`src/rtl/fma16_pkg.sv`:
```
// Shared constants and stage payloads for the fma16 datapath (align and normalize sides).
package fma16_pkg;

    localparam int unsigned NE        = 5;
    localparam int unsigned NF        = 10;
    localparam int unsigned BIAS      = 15;
    localparam int unsigned SUM_W     = 3 * NF + 6;
    localparam int unsigned ACNT_W    = 8;
    localparam int unsigned ALIGN_OFS = 12;
    localparam int unsigned PAD_W     = 25;
    localparam int unsigned MAN_W     = NF + 1;
    localparam int unsigned PE_W      = 7;

    typedef struct packed {
        logic [PE_W-1:0]   pe;
        logic [ACNT_W-1:0] acnt;
        logic [MAN_W-1:0]  zm;
    } align_s1_t;

    typedef struct packed {
        logic [PE_W-1:0]  pe;
        logic [SUM_W-1:0] am;
        logic             asticky;
        logic             killprod;
    } align_s2_t;

endpackage

```
`src/rtl/fma16_align_if.sv`:
```
// Operand-in / aligned-addend-out handshake bundle for fma16_align.
interface fma16_align_if;
    import fma16_pkg::*;

    logic             in_valid;
    logic             in_ready;
    logic [NE-1:0]    Xe;
    logic [NE-1:0]    Ye;
    logic [NE-1:0]    Ze;
    logic [MAN_W-1:0] Zm;
    logic             out_valid;
    logic             out_ready;
    logic [PE_W-1:0]  Pe;
    logic [SUM_W-1:0] Am;
    logic             ASticky;
    logic             KillProd;

    modport slave (
        input  in_valid, Xe, Ye, Ze, Zm, out_ready,
        output in_ready, out_valid, Pe, Am, ASticky, KillProd
    );

    modport master (
        output in_valid, Xe, Ye, Ze, Zm, out_ready,
        input  in_ready, out_valid, Pe, Am, ASticky, KillProd
    );

endinterface

```
`src/rtl/fma16_align_rshift_sticky.sv`:
```
// Saturating logical right shift with sticky collection of the bits shifted out.
// Sticky reduction exists only when FMA16_ALIGN_STICKY_EN is defined.
module rshift_sticky
    import fma16_pkg::*;
(
    input  logic [SUM_W-1:0]  i_val,
    input  logic [ACNT_W-1:0] i_shamt,
    output logic [SUM_W-1:0]  o_val,
    output logic              o_sticky
);

    logic w_sat;

    assign w_sat = (i_shamt >= ACNT_W'(SUM_W));
    assign o_val = w_sat ? '0 : (i_val >> i_shamt);

`ifdef FMA16_ALIGN_STICKY_EN
    logic [SUM_W-1:0] w_lost_mask;

    // Ones in the positions that fall off the bottom of the field
    assign w_lost_mask = ~({SUM_W{1'b1}} << i_shamt);
    assign o_sticky    = w_sat ? (|i_val) : (|(i_val & w_lost_mask));
`else
    assign o_sticky    = 1'b0;
`endif

endmodule

```
`src/rtl/fma16_align.sv`:
```
// Two-stage addend alignment: S1 computes Pe/Acnt, S2 shifts {Zm,pad} into the sum field.
// Optional sticky collection under FMA16_ALIGN_STICKY_EN.
module fma16_align
    import fma16_pkg::*;
(
    input  logic          clk,
    input  logic          reset_n,
    fma16_align_if.slave  io_bus
);

    logic             r_v1;
    logic             r_v2;
    align_s1_t        r_s1;
    align_s2_t        r_s2;
    align_s1_t        w_s1;
    align_s2_t        w_s2;
    logic             w_en1;
    logic             w_en2;
    logic [PE_W-1:0]  w_pe;
    logic [ACNT_W-1:0] w_acnt;
    logic             w_neg;
    logic [SUM_W-1:0] w_field;
    logic [ACNT_W-1:0] w_shamt;
    logic [SUM_W-1:0] w_shifted;
    logic             w_sticky;

    assign w_en2           = ~r_v2 | io_bus.out_ready;
    assign w_en1           = ~r_v1 | w_en2;
    assign io_bus.in_ready = w_en1;

    // Stage 1: product exponent and alignment count, both two's complement
    assign w_pe   = PE_W'(io_bus.Xe) + PE_W'(io_bus.Ye) - PE_W'(BIAS);
    assign w_acnt = {{(ACNT_W-PE_W){w_pe[PE_W-1]}}, w_pe}
                    - ACNT_W'(io_bus.Ze) + ACNT_W'(ALIGN_OFS);

    always_comb begin
        w_s1      = '0;
        w_s1.pe   = w_pe;
        w_s1.acnt = w_acnt;
        w_s1.zm   = io_bus.Zm;
    end

    // Stage 2: negative count means the addend dominates and is passed unshifted
    assign w_neg   = r_s1.acnt[ACNT_W-1];
    assign w_field = {r_s1.zm, PAD_W'(0)};
    assign w_shamt = w_neg ? '0 : r_s1.acnt;

    rshift_sticky u_rshift (
        .i_val    (w_field),
        .i_shamt  (w_shamt),
        .o_val    (w_shifted),
        .o_sticky (w_sticky)
    );

    always_comb begin
        w_s2          = '0;
        w_s2.pe       = r_s1.pe;
        w_s2.am       = w_neg ? w_field : w_shifted;
        w_s2.asticky  = ~w_neg & w_sticky;
        w_s2.killprod = w_neg;
    end

    always_ff @(posedge clk or negedge reset_n) begin
        if (!reset_n) begin
            r_v1 <= 1'b0;
            r_v2 <= 1'b0;
            r_s1 <= '0;
            r_s2 <= '0;
        end else begin
            if (w_en1) r_v1 <= io_bus.in_valid;
            if (w_en1 && io_bus.in_valid) r_s1 <= w_s1;
            if (w_en2) r_v2 <= r_v1;
            if (w_en2 && r_v1) r_s2 <= w_s2;
        end
    end

    assign io_bus.out_valid = r_v2;
    assign io_bus.Pe        = r_s2.pe;
    assign io_bus.Am        = r_s2.am;
    assign io_bus.ASticky   = r_s2.asticky;
    assign io_bus.KillProd  = r_s2.killprod;

endmodule

```
`src/flat_wrapper.sv`:
```
// flat-port wrapper written by rule: the top's interface ports become plain ports
module fma16_align_flat import fma16_pkg::*;
  (clk, reset_n, io_bus_in_valid, io_bus_Xe, io_bus_Ye, io_bus_Ze, io_bus_Zm, io_bus_out_ready, io_bus_in_ready, io_bus_out_valid, io_bus_Pe, io_bus_Am, io_bus_ASticky, io_bus_KillProd);
  fma16_align_if io_bus_i ();
  input  logic clk;
  input  logic reset_n;
  input wire logic [$bits(io_bus_i.in_valid)-1:0] io_bus_in_valid;
  input wire logic [$bits(io_bus_i.Xe)-1:0] io_bus_Xe;
  input wire logic [$bits(io_bus_i.Ye)-1:0] io_bus_Ye;
  input wire logic [$bits(io_bus_i.Ze)-1:0] io_bus_Ze;
  input wire logic [$bits(io_bus_i.Zm)-1:0] io_bus_Zm;
  input wire logic [$bits(io_bus_i.out_ready)-1:0] io_bus_out_ready;
  output wire logic [$bits(io_bus_i.in_ready)-1:0] io_bus_in_ready;
  output wire logic [$bits(io_bus_i.out_valid)-1:0] io_bus_out_valid;
  output wire logic [$bits(io_bus_i.Pe)-1:0] io_bus_Pe;
  output wire logic [$bits(io_bus_i.Am)-1:0] io_bus_Am;
  output wire logic [$bits(io_bus_i.ASticky)-1:0] io_bus_ASticky;
  output wire logic [$bits(io_bus_i.KillProd)-1:0] io_bus_KillProd;
  assign io_bus_i.in_valid = io_bus_in_valid;
  assign io_bus_i.Xe = io_bus_Xe;
  assign io_bus_i.Ye = io_bus_Ye;
  assign io_bus_i.Ze = io_bus_Ze;
  assign io_bus_i.Zm = io_bus_Zm;
  assign io_bus_i.out_ready = io_bus_out_ready;
  assign io_bus_in_ready = io_bus_i.in_ready;
  assign io_bus_out_valid = io_bus_i.out_valid;
  assign io_bus_Pe = io_bus_i.Pe;
  assign io_bus_Am = io_bus_i.Am;
  assign io_bus_ASticky = io_bus_i.ASticky;
  assign io_bus_KillProd = io_bus_i.KillProd;
  fma16_align u_core (.clk(clk), .reset_n(reset_n), .io_bus(io_bus_i));
endmodule
```
`config.mk`:
```
export PLATFORM = asap7
export DESIGN_NAME = fma16_align_flat
export DESIGN_NICKNAME = d
export VERILOG_FILES = /design/src/rtl/fma16_pkg.sv /design/src/rtl/fma16_align_if.sv /design/src/rtl/fma16_align_rshift_sticky.sv /design/src/rtl/fma16_align.sv /design/src/flat_wrapper.sv
export SDC_FILE = /design/constraint.sdc
export NUM_CORES = 1
export LEC_CHECK = 0
export BUFFER_PORTS_ARGS = -buffer_cell BUFx2_ASAP7_75t_R
export CORE_UTILIZATION = 58
export CORNER = TC
export DETAILED_ROUTE_END_ITERATION = 8
export PLACE_DENSITY = 0.82
export SLEW_MARGIN = 20
export SYNTH_ARGS = -nofsm -noshare
export SYNTH_HDL_FRONTEND = slang
export SYNTH_SLANG_ARGS = --single-unit
```
`constraint.sdc`:
```
# times in ps, capacitances in fF
create_clock -name clk -period 690 [get_ports clk]
set_input_delay 207 -clock clk [delete_from_list [all_inputs] [get_ports clk]]
set_output_delay 207 -clock clk [all_outputs]
set_load 1 [all_outputs]
```
==> results.md, run 1 <==
* Status: finished clean
* Seq/Total Area, Yosys at 39.0%
* Number of global-route vias before repair at 4,776
* RSZ-0062 raised after global routing: no
* Crit-path max FO at 5
* Area growth syn-to-layout at 15.2%
* Die ar. at 167 um^2
* Final period util at 80.9%
* Setup violations, final at 0
* GRT Util Overall at 10.5%
* Largest net degree at the start of global routing at 39
* Synth Flop Type: DFFASRHQNx1
* Logic pwr share at 54.0%
* Final hold vios at 0
* Final Total Pwr at 0.569 mW
* Gpl congestion at 0.583
* Dpl cells at 705
* Static leakage at 51.7 nW
* DR WL/cell at 1.94 um
* Max-Cap Viols at 0
* Max-slew headroom at 47.7%
* Vias at 5,170
* PwrDens at 7150 nW/um^2
* IO Pins at 77
* Clock network power share at 16.1%
* Worst-path clk slew at 23 ps
* NetSw at 0.236 mW
* Most instantiated library cell after synthesis: DFFASRHQNx1
* Hold_buf cts at 0
* Core area at 117 um^2
* WP data arrival at 603 ps
* DRC viols at 0
* CTS tree: done
* Post-CTS setup buffer count at 0
* Seq cells post-synth at 71
* Asr flop ratio synth at 100%
* Die X-Extent at 12.9 um
* Global-route wire length before repair at 2290 um
* Synthesis Warnings at 1
* Final setup TNS at 0 ps
* Pins Over Slew Limit at 0
* Share of the synthesized area in the top cell type at 39.0%
* IO Port Bufs at 75
* Average cell area after synthesis at 0.136 um^2
* Post-CTS Resized at 0
* Part of the power in registers at 30.0%
* Grt total ovfl at 0
* Initial DRC count at 152
* Switching portion of total power at 41.4%
* Clock Skews at 3.68 ps
* Critical path class: in2reg
* Required time of the worst setup path at 735 ps
* Synthesized area at 69.1 um^2
* Num CTS Buffers at 9
* CTS Root Cell: BUFx4
* DP HPWL at 1080 um
* Ant diodes at 0
* Largest area contributor in the netlist: DFFASRHQNx1
* Syn Inst Count at 508
* Crit path launch type: input port
* Worst Setup End Kind: flop
* Top cells by area, synth: DFFASRHQNx1, OA21x2, OR3x1, AO21x1, INVx1
* CTS HTree Levels at 3
* Vias per cell at 7.17
* VDD IR max at 3.21 mV
* Initial core utilization at 58.9%
* Synth cell types at 41
* Fmax at 1790 MHz
* Cell Rows at 40
* Clk sinks at 71
* Share of cells above drive strength 1 at 33.1%
* Final Core Density at 67.9%
* Layout Cells excl Fill at 721
* Slew @ Worst Pin at 167 ps
* Most frequent cells after synthesis: DFFASRHQNx1, INVx1, OR3x1
* Pre-antenna DRT Iters at 4
* Net count reported at finish at 669
* Routed Antenna Nets at 0
* Final wirelength at 1400 um
* Chip Height at 12.9 um
* CTS max path bufs at 2
* HP Class: reg2reg
* Worst-Skew Late Latency at 63 ps
* Internal at 0.333 mW
* Fin crit period at 558 ps
-- per-stage QoR --
stage / cell area (um^2) / hold WS (ps) / worst slack (ps)
final: 79.6 / 56.5 / 132
after floorplan: 72.2 / 55.0 / 117
after global placement: 77.7 / 56.9 / 78.4
after global routing: 79.6 / 57.4 / 123
after detailed placement: 77.7 / 57.4 / 67.1
after CTS: 79.6 / 56.7 / 133
-- area by class of cell --
class	count	area, um^2
Sequential cell	71	26.9
Clock buffer	13	1.68
Tap cell	80	2.33
Tie cell	72	3.15
Timing Repair Buffer	78	5.73
Multi-Input combinational cell	339	36.7
Inverter	65	2.84
Fill cell	637	37.6
Clock inverter	3	0.262
-- worst max-delay path, cell delays in order --
cell and delay (ps):
BUFx2 21, XNOR2x1 29, NOR2x1 18, FAx1 104
XNOR2x2 55, FAx1 44, XNOR2x2 39, XNOR2x2 35
XNOR2x2 28, OA21x2 20
-- sequential cells by signal (all words and copies together), names as in the netlist --
signal and count:
u_core.io_bus.Am 36, u_core.r_s1 25, u_core.io_bus.Pe 7, u_core.io_bus.KillProd 1, u_core.io_bus.out_valid 1, u_core.r_v1 1
-- power groups by stage --
stage	Clock (mW)	Combinational, mW	Sequential (mW)
2_1_floorplan	0	0.261	0.165
3_3_place_gp	0	0.301	0.173
3_5_place_dp	0	0.304	0.173
4_1_cts	0.0916	0.305	0.170
5_1_grt	0.0961	0.320	0.173
6_report	0.0913	0.307	0.170
-- kinds of logic (layout without fill, tap and decap cells) --
group	count (synthesis)	count (layout)	synth area share [%]
buf+inv	96	159	7.79
xor+xnor	18	18	4.24
fa+ha+maj	7	7	1.67
flops	71	71	39.0
other cells	2	72	0.127
simple gates	154	154	20.2
compound gates	160	160	27.1
-- metal layers --
| layer | vias to the layer above | routed length (um) | global-route usage, % |
|---|---|---|---|
| M5 | 0 | 40 | 2.81 |
| M3 | 381 | 708 | 21.4 |
| M7 | - | 0 | 0 |
| M2 | 2810 | 485 | 24.2 |
| M4 | 55 | 164 | 3.17 |
| M6 | 0 | 0 | 0 |
| M1 | 1924 | - | - |
-- cell usage in the layout (no fill, tap or decap), types with 19 or more instances in the layout --
cell type    count
BUFx2           75
DFFASRHQNx1     71
TIEHIx1         71
INVx1           65
OR3x1           44
AO21x1          42
OA21x2          38
NAND2x1         25
NOR2x1          21
OAI22x1         19
AND3x1          19
-- final timing paths --
path / endpoint / cells past startpoint / from / slack, ps
setup / recovery: u_core.r_s1[14] / 10 / io_bus_Xe[1] / 132
hold / removal: u_core.io_bus.Am[22] / 1 / u_core.io_bus.Am[22] / 56
setup reg to reg: u_core.io_bus.Am[18] / 7 / u_core.r_s1[11] / 272
hold reg to reg: u_core.io_bus.Am[22] / 1 / u_core.io_bus.Am[22] / 56
max in group asynchronous: u_core.r_s1[0] / 2 / reset_n / 402
min in group asynchronous: u_core.io_bus.Am[28] / 1 / reset_n / 162
No activity file was read; power rests on OpenSTA's default activity.
==> run 2, diff against run 1 <==
--- a/config.mk
+++ b/config.mk
@@ -5,6 +5,7 @@
 export SDC_FILE = /design/constraint.sdc
 export NUM_CORES = 1
 export LEC_CHECK = 0
+export ABC_AREA = 1
 export BUFFER_PORTS_ARGS = -buffer_cell BUFx2_ASAP7_75t_R
 export CORE_UTILIZATION = 58
 export CORNER = TC
==> constraint.sdc (replaced) <==
# times in ps, capacitances in fF
create_clock -name clk -period 540 [get_ports clk]
set_input_delay 162 -clock clk [delete_from_list [all_inputs] [get_ports clk]]
set_output_delay 162 -clock clk [all_outputs]
set_load 1 [all_outputs]
==> run 2 against run 1 <==
  * Via count down 2.8%
  * Synthesized cell count up 11%
  * Clock skew up 0.54 ps
  * Register-to-register slack worse by 110 ps
  * Combinational power up 19%
  * Total power up 17%
  * Die area up 1.7%
  * Clock power up 2%
  * Worst setup slack worse by 20 ps
  * First-iteration DRC count down 22%
  * Count of clock-buffer cells in the layout down 1
  * Critical path type unchanged
==> results.md, run 2 <==
* CTS max path bufs at 2 (unchanged)
* Crit-path max FO at 5 (unchanged)
* Status: finished clean
* Static leakage at 53.1 nW (+2.8%)
* RR Startpoint: u_core.r_s1[17]
* R2r endpoint: u_core.io_bus.Am[20]
* Die X-Extent at 13.0 um (+0.84%)
* CTS HTree Levels at 3 (unchanged)
* Net count reported at finish at 738 (+10%)
* Initial core utilization at 59.5% (+0.59 points)
* Synth cell types at 29 (-29%)
* Worst-path clk slew at 21 ps (-2 ps)
* Top cells by area, synth: DFFASRHQNx1, NOR2x1, OAI21x1, NAND2x1, AO21x1
* Max-Cap Viols at 0 (unchanged)
* Required time of the worst setup path at 581 ps (-153 ps)
* Die ar. at 170 um^2 (+1.7%)
* Crit path to: u_core.r_s1[17]
* IO Pins at 77 (unchanged)
* Worst-Skew Late Latency at 61 ps (about the same)
* IO Port Bufs at 75 (unchanged)
* Vias per cell at 6.39 (-11%)
* Area growth syn-to-layout at 16.1%
* Seq cells post-synth at 71 (unchanged)
* DP HPWL at 1040 um (-3.9%)
* Routed Antenna Nets at 0 (unchanged)
* Max-slew headroom at 48.3% (+0.56 points)
* Final setup TNS at 0 ps (unchanged)
* WP data arrival at 469 ps (-133 ps)
* Reg2Reg Depth at 10 (+3)
* Synth Flop Type: DFFASRHQNx1
* HP Class: reg2reg
* Seq/Total Area, Yosys at 38.2% (-0.77 points)
* Initial DRC count at 119 (-22%)
* RSZ-0062 raised after global routing: no
* Ant diodes at 0 (unchanged)
* Most frequent cells after synthesis: INVx1, NOR2x1, DFFASRHQNx1
* Share of cells above drive strength 1 at 20.9% (-12 points)
* Hold_buf cts at 0 (unchanged)
* Crit path launch type: input port
* Fin crit period at 428 ps
* Pre-antenna DRT Iters at 4 (unchanged)
* Cell Rows at 40 (unchanged)
* R2R setup slack at 164 ps (-108 ps)
* CTS Root Cell: BUFx4
* Synthesis Warnings at 1 (unchanged)
* DR WL/cell at 1.61 um (-17%)
* Post-CTS setup buffer count at 0 (unchanged)
* Layout Cells excl Fill at 787 (+9.2%)
* Chip Height at 13.0 um (+0.84%)
* Final wirelength at 1270 um (-9.1%)
* Global-route wire length before repair at 2110 um (-7.5%)
* Clock Skews at 4.23 ps (+0.544 ps)
* Asr flop ratio synth at 100% (unchanged)
* Clk sinks at 71 (unchanged)
* Fill cell count at 653 (+2.5%)
* Largest register FFs at 36 (unchanged)
* Syn Inst Count at 562 (+11%)
* Num CTS Buffers at 9 (unchanged)
* Final hold vios at 0 (unchanged)
* GRT Util Overall at 9.63% (-0.88 points)
* Hold depth at 1 (unchanged)
* Average cell area after synthesis at 0.125 um^2 (-7.8%)
* VDD IR max at 4.18 mV (+30%)
* CTS tree: done
* Post-CTS Resized at 0 (unchanged)
* Commonest non-fill, non-tap cell in the layout: INVx1
* Slew @ Worst Pin at 166 ps (-1.81 ps)
* Largest area contributor in the netlist: DFFASRHQNx1
* Grt total ovfl at 0 (unchanged)
* Pins Over Slew Limit at 0 (unchanged)
* Largest net degree at the start of global routing at 72 (+85%)
* Setup violations, final at 0 (unchanged)
* Vias at 5,026 (-2.8%)
* Critical path class: in2reg
* Worst Setup End Kind: flop
* Share of the synthesized area in the top cell type at 38.2% (-0.77 points)
* Core area at 118 um^2 (+1.0%)
* Start point of the critical path: io_bus_Xe[2]
* Gpl congestion at 0.614 (+5.4%)
* Synthesized area at 70.5 um^2 (+2.0%)
* Final Total Pwr at 0.666 mW (+17%)
* Number of global-route vias before repair at 4,617 (-3.3%)
* DRC viols at 0 (unchanged)
* Fmax at 2340 MHz
* Most frequent cells in the layout: INVx1, BUFx2, NOR2x1
* Worst hold margin at 57.7 ps (+1.18 ps)
* Final period util at 79.2%
* PwrDens at 8140 nW/um^2 (+14%)
* Dpl cells at 774 (+9.8%)
* Most instantiated library cell after synthesis: INVx1
-- run 2: kinds of logic after synthesis --
group / count (synthesis) / synth area share, %
DFF: 71 / 38.2
xor gates and xnor gates: 12 / 2.77
other: 2 / 0.124
AOI/OAI and AO/OA: 173 / 27.0
adders and majority gates: 3 / 0.869
buffers and inverters: 127 / 9.25
and+or+nand+nor: 174 / 21.8
-- run 2: worst max-delay path: stages --
cell and delay (ps):
BUFx2 18, AND2x2 32, NOR2x1 24, FAx1 52
BUFx3 26, XOR2x2 36, INVx1 14, FAx1 36
OAI21x1 16, AOI21x1 18, OAI21x1 17, OAI21x1 18
-- run 2: power by group --
group | internal (mW) | total, mW | leakage (nW) | switching, mW
Combinational | 0.141 | 0.365 | 39.9 | 0.223
Sequential | 0.181 | 0.209 | 11.6 | 0.0279
Clock | 0.0448 | 0.0931 | 1.70 | 0.0483
Total | 0.367 | 0.666 | 53.1 | 0.299
-- run 2: area by class of cell --
class | instances | area, um^2 | share of cell area [%]
inverters | 103 | 4.59 | 5.61
clock inverters | 1 | 0.0729 | 0.0891
well taps | 80 | 2.33 | 2.85
clock buffers | 12 | 1.34 | 1.64
tie cells | 72 | 3.15 | 3.85
flip-flops and latches | 71 | 26.9 | 32.9
multi-input cells | 362 | 37.0 | 45.2
repair buffers | 86 | 6.49 | 7.93
-- run 2: layer usage --
layer  GRT usage, %  up-vias  routed length, um
M7                0        -                  0
M1                -     1990                  -
M5             2.50        0                 35
M3             18.6      289                615
M6                0        0                  0
M4             3.21       48                139
M2             23.1     2699                481
-- run 2: worst min-delay path by stage --
stage                      endpoint            startpoint  slack (ps)
2_1_floorplan  u_core.io_bus.Am[20]  u_core.io_bus.Am[20]          56
3_3_place_gp    u_core.io_bus.Am[6]   u_core.io_bus.Am[6]          58
3_5_place_dp    u_core.io_bus.Am[6]   u_core.io_bus.Am[6]          59
4_1_cts         u_core.io_bus.Am[4]   u_core.io_bus.Am[4]          58
5_1_grt         u_core.io_bus.Am[6]   u_core.io_bus.Am[6]          59
6_report            u_core.r_s1[19]       u_core.r_s1[19]          58
-- run 2: per-stage QoR --
step	utilization (%)	cell area [um^2]	setup slack, ps
final	69.1	81.9	112
after detailed placement	67.9	80.4	39.6
after global routing	69.1	81.9	97.9
after floorplan	-	73.5	50.1
after global placement	67.9	80.4	48.2
after CTS	69.1	81.9	110
